## src/rtl/arc_pkg.sv

```systemverilog
// Shared types for the unified memory-port arbiter; no logic, no latency.
// Backpressure: n/a (types and constants only).
package arc_pkg;
    localparam int ARB_WORD_BYTES = 4;

    typedef enum logic [2:0] {
        ARB_IDLE,
        ARB_BUSY_IF,
        ARB_BUSY_DM,
        ARB_DONE_IF,
        ARB_DONE_DM
    } arb_state_t;
endpackage

```

## src/rtl/mem_port_arbiter_if.sv

```systemverilog
// Core-side and memory-side handshake bundle of the arbiter; pure wiring, no latency.
// Backpressure: requests are held until their valid pulse; memory throttles with i_mem_ready.
interface mem_port_arbiter_if #(
    parameter int AW = 32,
    parameter int DW = 32
);
    logic          i_if_req;
    logic [AW-1:0] i_if_addr;
    logic [DW-1:0] o_if_rdata;
    logic          o_if_valid;
    logic          i_dm_req;
    logic          i_dm_we;
    logic [AW-1:0] i_dm_addr;
    logic [DW-1:0] i_dm_wdata;
    logic [DW-1:0] o_dm_rdata;
    logic          o_dm_valid;
    logic          o_stall;
    logic          o_mem_req;
    logic          o_mem_we;
    logic [AW-1:0] o_mem_addr;
    logic [DW-1:0] o_mem_wdata;
    logic [DW-1:0] i_mem_rdata;
    logic          i_mem_ready;
    logic          o_err;

    modport slave (
        input  i_if_req, i_if_addr, i_dm_req, i_dm_we, i_dm_addr, i_dm_wdata,
        input  i_mem_rdata, i_mem_ready,
        output o_if_rdata, o_if_valid, o_dm_rdata, o_dm_valid, o_stall,
        output o_mem_req, o_mem_we, o_mem_addr, o_mem_wdata, o_err
    );

    modport master (
        output i_if_req, i_if_addr, i_dm_req, i_dm_we, i_dm_addr, i_dm_wdata,
        output i_mem_rdata, i_mem_ready,
        input  o_if_rdata, o_if_valid, o_dm_rdata, o_dm_valid, o_stall,
        input  o_mem_req, o_mem_we, o_mem_addr, o_mem_wdata, o_err
    );
endinterface

```

## src/rtl/mem_arb_watchdog.sv

```systemverilog
// Counts BUSY cycles without ready; expire is combinational on the TIMEOUT_CYCLES-th such cycle.
// Backpressure: none; it only observes the arbiter's busy/ready handshake.
module mem_arb_watchdog #(
    parameter int TIMEOUT_CYCLES = 256
) (
    input  logic i_clk,
    input  logic i_rst_n,
    input  logic i_start,
    input  logic i_busy,
    input  logic i_ready,
    output logic o_expire
);
    localparam int CW = $clog2(TIMEOUT_CYCLES + 1);

    logic [CW-1:0] cnt_q, cnt_d;

    assign o_expire = i_busy & ~i_ready & (cnt_q == CW'(TIMEOUT_CYCLES - 1));

    always_comb begin
        cnt_d = cnt_q;
        if (i_start) begin
            cnt_d = '0;
        end else if (i_busy && !i_ready && !o_expire) begin
            cnt_d = cnt_q + CW'(1);
        end
    end

    always_ff @(posedge i_clk or negedge i_rst_n) begin
        if (!i_rst_n) begin
            cnt_q <= '0;
        end else begin
            cnt_q <= cnt_d;
        end
    end
endmodule

```

## src/rtl/mem_port_arbiter.sv

```systemverilog
// Fetch/data arbiter onto one memory port, data first; >=3 cycles per access, valid at N+2 (ARB_TIMEOUT_EN adds a watchdog).
// Backpressure: o_stall holds the pipeline while any request is pending; BUSY waits on i_mem_ready.
module mem_port_arbiter
    import arc_pkg::*;
#(
    parameter int AW             = 32,
    parameter int DW             = 32,
    parameter int TIMEOUT_CYCLES = 256
) (
    input  logic            i_clk,
    input  logic            i_rst_n,
    mem_port_arbiter_if.slave bus
);
    arb_state_t    state_q, state_d;
    logic          mem_req_q, mem_req_d;
    logic          mem_we_q, mem_we_d;
    logic [AW-1:0] mem_addr_q, mem_addr_d;
    logic [DW-1:0] mem_wdata_q, mem_wdata_d;
    logic [DW-1:0] if_rdata_q, if_rdata_d;
    logic [DW-1:0] dm_rdata_q, dm_rdata_d;
    logic          err_q, err_d;
    logic          expire;

`ifdef ARB_TIMEOUT_EN
    logic wd_start;
    logic wd_busy;

    assign wd_start = (state_q == ARB_IDLE) & (bus.i_dm_req | bus.i_if_req);
    assign wd_busy  = (state_q == ARB_BUSY_IF) | (state_q == ARB_BUSY_DM);

    mem_arb_watchdog #(
        .TIMEOUT_CYCLES(TIMEOUT_CYCLES)
    ) u_watchdog (
        .i_clk   (i_clk),
        .i_rst_n (i_rst_n),
        .i_start (wd_start),
        .i_busy  (wd_busy),
        .i_ready (bus.i_mem_ready),
        .o_expire(expire)
    );
`else
    logic unused_timeout;

    assign unused_timeout = ^TIMEOUT_CYCLES;
    assign expire         = 1'b0;
`endif

    always_comb begin
        state_d     = state_q;
        mem_req_d   = mem_req_q;
        mem_we_d    = mem_we_q;
        mem_addr_d  = mem_addr_q;
        mem_wdata_d = mem_wdata_q;
        if_rdata_d  = if_rdata_q;
        dm_rdata_d  = dm_rdata_q;
        err_d       = err_q | expire;

        case (state_q)
            ARB_IDLE: begin
                // Data belongs to the older instruction, so it wins a tie.
                if (bus.i_dm_req) begin
                    state_d     = ARB_BUSY_DM;
                    mem_req_d   = 1'b1;
                    mem_we_d    = bus.i_dm_we;
                    mem_addr_d  = bus.i_dm_addr;
                    mem_wdata_d = bus.i_dm_wdata;
                end else if (bus.i_if_req) begin
                    state_d     = ARB_BUSY_IF;
                    mem_req_d   = 1'b1;
                    mem_we_d    = 1'b0;
                    mem_addr_d  = bus.i_if_addr;
                    mem_wdata_d = '0;
                end
            end
            ARB_BUSY_IF: begin
                if (bus.i_mem_ready) begin
                    state_d    = ARB_DONE_IF;
                    mem_req_d  = 1'b0;
                    if_rdata_d = bus.i_mem_rdata;
                end else if (expire) begin
                    state_d    = ARB_DONE_IF;
                    mem_req_d  = 1'b0;
                    if_rdata_d = '0;
                end
            end
            ARB_BUSY_DM: begin
                if (bus.i_mem_ready) begin
                    state_d   = ARB_DONE_DM;
                    mem_req_d = 1'b0;
                    if (!mem_we_q) begin
                        dm_rdata_d = bus.i_mem_rdata;
                    end
                end else if (expire) begin
                    state_d    = ARB_DONE_DM;
                    mem_req_d  = 1'b0;
                    dm_rdata_d = '0;
                end
            end
            ARB_DONE_IF, ARB_DONE_DM: begin
                state_d = ARB_IDLE;
            end
            default: begin
                state_d = ARB_IDLE;
            end
        endcase
    end

    always_ff @(posedge i_clk or negedge i_rst_n) begin
        if (!i_rst_n) begin
            state_q     <= ARB_IDLE;
            mem_req_q   <= 1'b0;
            mem_we_q    <= 1'b0;
            mem_addr_q  <= '0;
            mem_wdata_q <= '0;
            if_rdata_q  <= '0;
            dm_rdata_q  <= '0;
            err_q       <= 1'b0;
        end else begin
            state_q     <= state_d;
            mem_req_q   <= mem_req_d;
            mem_we_q    <= mem_we_d;
            mem_addr_q  <= mem_addr_d;
            mem_wdata_q <= mem_wdata_d;
            if_rdata_q  <= if_rdata_d;
            dm_rdata_q  <= dm_rdata_d;
            err_q       <= err_d;
        end
    end

    assign bus.o_mem_req   = mem_req_q;
    assign bus.o_mem_we    = mem_we_q;
    assign bus.o_mem_addr  = mem_addr_q;
    assign bus.o_mem_wdata = mem_wdata_q;
    assign bus.o_if_rdata  = if_rdata_q;
    assign bus.o_dm_rdata  = dm_rdata_q;
    assign bus.o_if_valid  = (state_q == ARB_DONE_IF);
    assign bus.o_dm_valid  = (state_q == ARB_DONE_DM);
    assign bus.o_err       = err_q;
    assign bus.o_stall     = (bus.i_if_req & ~bus.o_if_valid) | (bus.i_dm_req & ~bus.o_dm_valid);
endmodule

```

## src/flat_wrapper.sv

```systemverilog
// flat-port wrapper written by rule: the top's interface ports become plain ports
module mem_port_arbiter_flat import arc_pkg::*;
#(
    parameter int AW             = 32,
    parameter int DW             = 32,
    parameter int TIMEOUT_CYCLES = 256
)
  (i_clk, i_rst_n, bus_i_if_req, bus_i_if_addr, bus_i_dm_req, bus_i_dm_we, bus_i_dm_addr, bus_i_dm_wdata, bus_i_mem_rdata, bus_i_mem_ready, bus_o_if_rdata, bus_o_if_valid, bus_o_dm_rdata, bus_o_dm_valid, bus_o_stall, bus_o_mem_req, bus_o_mem_we, bus_o_mem_addr, bus_o_mem_wdata, bus_o_err);
  mem_port_arbiter_if #(.AW(AW), .DW(DW)) bus_i ();
  input  logic i_clk;
  input  logic i_rst_n;
  input wire logic [$bits(bus_i.i_if_req)-1:0] bus_i_if_req;
  input wire logic [$bits(bus_i.i_if_addr)-1:0] bus_i_if_addr;
  input wire logic [$bits(bus_i.i_dm_req)-1:0] bus_i_dm_req;
  input wire logic [$bits(bus_i.i_dm_we)-1:0] bus_i_dm_we;
  input wire logic [$bits(bus_i.i_dm_addr)-1:0] bus_i_dm_addr;
  input wire logic [$bits(bus_i.i_dm_wdata)-1:0] bus_i_dm_wdata;
  input wire logic [$bits(bus_i.i_mem_rdata)-1:0] bus_i_mem_rdata;
  input wire logic [$bits(bus_i.i_mem_ready)-1:0] bus_i_mem_ready;
  output wire logic [$bits(bus_i.o_if_rdata)-1:0] bus_o_if_rdata;
  output wire logic [$bits(bus_i.o_if_valid)-1:0] bus_o_if_valid;
  output wire logic [$bits(bus_i.o_dm_rdata)-1:0] bus_o_dm_rdata;
  output wire logic [$bits(bus_i.o_dm_valid)-1:0] bus_o_dm_valid;
  output wire logic [$bits(bus_i.o_stall)-1:0] bus_o_stall;
  output wire logic [$bits(bus_i.o_mem_req)-1:0] bus_o_mem_req;
  output wire logic [$bits(bus_i.o_mem_we)-1:0] bus_o_mem_we;
  output wire logic [$bits(bus_i.o_mem_addr)-1:0] bus_o_mem_addr;
  output wire logic [$bits(bus_i.o_mem_wdata)-1:0] bus_o_mem_wdata;
  output wire logic [$bits(bus_i.o_err)-1:0] bus_o_err;
  assign bus_i.i_if_req = bus_i_if_req;
  assign bus_i.i_if_addr = bus_i_if_addr;
  assign bus_i.i_dm_req = bus_i_dm_req;
  assign bus_i.i_dm_we = bus_i_dm_we;
  assign bus_i.i_dm_addr = bus_i_dm_addr;
  assign bus_i.i_dm_wdata = bus_i_dm_wdata;
  assign bus_i.i_mem_rdata = bus_i_mem_rdata;
  assign bus_i.i_mem_ready = bus_i_mem_ready;
  assign bus_o_if_rdata = bus_i.o_if_rdata;
  assign bus_o_if_valid = bus_i.o_if_valid;
  assign bus_o_dm_rdata = bus_i.o_dm_rdata;
  assign bus_o_dm_valid = bus_i.o_dm_valid;
  assign bus_o_stall = bus_i.o_stall;
  assign bus_o_mem_req = bus_i.o_mem_req;
  assign bus_o_mem_we = bus_i.o_mem_we;
  assign bus_o_mem_addr = bus_i.o_mem_addr;
  assign bus_o_mem_wdata = bus_i.o_mem_wdata;
  assign bus_o_err = bus_i.o_err;
  mem_port_arbiter #(.AW(AW), .DW(DW), .TIMEOUT_CYCLES(TIMEOUT_CYCLES)) u_core (.i_clk(i_clk), .i_rst_n(i_rst_n), .bus(bus_i));
endmodule
```

## config.mk

```make
export PLATFORM = ihp-sg13g2
export DESIGN_NAME = mem_port_arbiter_flat
export DESIGN_NICKNAME = d
export VERILOG_FILES = /design/src/rtl/arc_pkg.sv /design/src/rtl/mem_port_arbiter_if.sv /design/src/rtl/mem_arb_watchdog.sv /design/src/rtl/mem_port_arbiter.sv /design/src/flat_wrapper.sv
export SDC_FILE = /design/constraint.sdc
export NUM_CORES = 1
export LEC_CHECK = 0
export BUFFER_PORTS_ARGS = -buffer_cell sg13g2_buf_2
export CORE_MARGIN = 25
export CORE_UTILIZATION = 52
export CTS_CLUSTER_DIAMETER = 50
export DETAILED_ROUTE_END_ITERATION = 6
export PLACE_DENSITY = 0.85
export SLEW_MARGIN = 15
export SYNTH_ARGS = -nofsm -noshare
export SYNTH_HDL_FRONTEND = slang
export SYNTH_SLANG_ARGS = --single-unit
```

## constraint.sdc

```tcl
create_clock -name i_clk -period 3.44 [get_ports i_clk]
set_input_delay 0.688 -clock i_clk [delete_from_list [all_inputs] [get_ports i_clk]]
set_output_delay 0.688 -clock i_clk [all_outputs]
set_load 0.1 [all_outputs]
```

==> impl_metrics.ini <==
[floorplanning]
dieWidth_um = 190
die_h_um = 190
initial_utilization = 0.539
pin_count = 268
die_area_mm2 = 0.0362
n_tap_cell = 0
core_area_mm2 = 0.0190
rows = 36

[synth]
synth_seq_cells = 133
syn_avg_cell_area_um2 = 24.5
syn-num-nets = 551
seq_area_frac_synth = 0.636
ys_warn_count = 1
syn_inst = 417
netlist_area_mm2 = 0.0102
synth_cell_type_count = 21

[drt]
wl_per_cell_um = 35.0
route.metal3.wl_mm = 12.7
vias = 4272
wl_mm = 26.7
drt-pass1-iter-count = 4
wl_metal4_um = 320
wl_metal2_mm = 13.7
drc = 0
drtIter0Drc = 232
avgViaCountPerCell = 5.61
ant_nets = 0

[grt]
grt_pass1_wl_mm = 38.2
antenna_found_initial = 0
grt.total_usage = 0.0968
grt_pass1_vias = 4789
grt_max_degree = 17
grt_overflow_total = 0

[critical_path]
end_kind = output port
required_ns = 2.75
worstPathArrival_ns = 1.39
worst-path-max-fanout = 8
crit_type = input pin to output port
crit_path_start_kind = input pin

[cts]
cts_resized = 0
cts.sinks = 133
postCtsSetupBuffers = 0
cts-htree-levels = 5
numCtsBuffers = 49
clock_path_buffers = 3
clock-root-buffer = buf_8
cts_hold_buf = 0
clk_pin_slew_ns = 0.02
clk_latency_ns = 0.36
cts_tree = done

[sta]
setup_viol = 0
tns_ns = 0
hold-worst-slack_ns = 0.294
maxSlewHeadroom = 0.806
worstMarginPinSlew_ns = 0.486
period_minus_slack_ns = 2.08
min_period_over_period = 0.604
hold_violations = 0
setup_slack_ns = 1.36
max_freq_mhz = 481
drv_slew = 0
drv_fanout = 1
fin_worst_skew_ns = 0.00824
rsz0062_at_grt = false

[cells_and_area]
final_layout_size_suffix_gt1_frac = 0.420
diodes = 0
final_cell_mix = buf_2, dfrbpq_1, mux2_1
final_cell_area_mm2 = 0.0142
nets = 892
layoutNonFillerInstCount = 761
final_common_cell = buf_2
n_fill_cell = 740
areaGrowthSynthToFinish_pct = 38.8

[placed_design]
io_buffers = 266
post-place-ws_ns = 1.32
gp_congestion = 0.628
hpwl_mm = 21.5
placed_area_mm2 = 0.0127
dpl.cell_count = 707

[power]
p_leak_nw = 436
power_frac_seq = 0.360
power_frac_comb = 0.435
p_sw_frac = 0.421
vdd_ir_drop_max_mv = 7.07
pwr-share-clk = 0.205
p_switching_w = 0.00396
pwr_density_cell_mw_per_mm2 = 661
p_int_w = 0.00544

[job]
cap_violations = 0

[outcome]
status = complete, but fails checks
violations = fanout limit

[min_path]
min_path_type = flip-flop to flip-flop
## final cells by class
type	instances	area (µm²)	area share
Multi-Input combinational cell	216	3150	0.222
Clock buffer	49	1500	0.106
Sequential cell	133	6520	0.458
Tie cell	1	7.26	0.000511
Inverter	37	201	0.0142
Clock inverter	5	27.2	0.00191
Timing Repair Buffer	320	2810	0.197
## cells by family (layout without fill, tap and decap cells)
family / after synthesis / after routing / synth area share
flip-flops: 133 / 133 / 0.636
AND/OR/NAND/NOR: 46 / 46 / 0.0431
multiplexers: 128 / 128 / 0.227
buffers and inverters: 67 / 411 / 0.0549
other: 1 / 1 / 0.000709
AO/OA/AOI/OAI: 42 / 42 / 0.0376
## power groups by stage
stage	Combinational (W)	Sequential [W]	Clock, W
final	0.00409	0.00338	0.00193
after global routing	0.00423	0.00344	0.00202
after CTS	0.00411	0.00339	0.00194
after detailed placement	0.00409	0.00339	0
after global placement	0.00405	0.00336	0
after floorplan	0.000855	0.00576	0
## metal layers
metal | share of wire | vias to the layer above | GRT usage
Metal5 | 0 | - | 0
Metal4 | 0.012 | 0 | 0.00196
Metal3 | 0.47 | 48 | 0.163
Metal2 | 0.51 | 1989 | 0.229
Metal1 | - | 2235 | -
## final timing paths
| path | depth (start not counted) | to | slack (ns) | startpoint |
|---|---|---|---|---|
| min in group asynchronous | 1 | u_core.bus.o_if_rdata[7] | 0.58 | i_rst_n |
| worst max-delay path | 5 | bus_o_stall | 1.36 | bus_i_dm_req |
| max in group asynchronous | 4 | u_core.bus.o_dm_rdata[26] | 2.03 | i_rst_n |
| worst min register to register | 2 | u_core.bus.o_mem_wdata[19] | 0.29 | u_core.bus.o_mem_wdata[19] |
| worst min-delay path | 2 | u_core.bus.o_mem_wdata[19] | 0.29 | u_core.bus.o_mem_wdata[19] |
| worst max register to register | 6 | u_core.bus.o_mem_wdata[4] | 1.75 | u_core.state_q[2] |
## critical path, stage by stage
cell and delay (ns):
buf_2 0.06, buf_1 0.18, inv_1 0.11, o21ai_1 0.11
buf_2 0.24
## stage by stage
stage          power [W]  utilization
2_1_floorplan    0.00661            -
3_3_place_gp     0.00741        0.667
3_5_place_dp     0.00748        0.667
4_1_cts          0.00943        0.748
5_1_grt          0.00968        0.748
6_report         0.00939        0.748
## registers in the layout, summed over array words and instances, names as in the netlist
register                count
u_core.bus.o_mem_addr      32
u_core.bus.o_if_rdata      32
u_core.bus.o_mem_we         1
u_core.state_q              3
u_core.bus.o_mem_wdata     32
u_core.bus.o_dm_rdata      32
u_core.bus.o_mem_req        1
## cell usage after synthesis, drive strengths merged
cell      n  area (µm²)
mux2    128        2330
nand2b    1        14.5
nor3      2        18.1
inv      37         201
a21oi     4        36.3
nand3    34         308
dfrbpq  133        6520
nand2     1        7.26
nor4      2        43.5
and2      1        9.07
tielo     1        7.26
buf      30         361
a21o      1        12.7
nor2      3        21.8
nor2b     2        18.1
o21ai    37         336
Power figures use the tool's default switching activity.
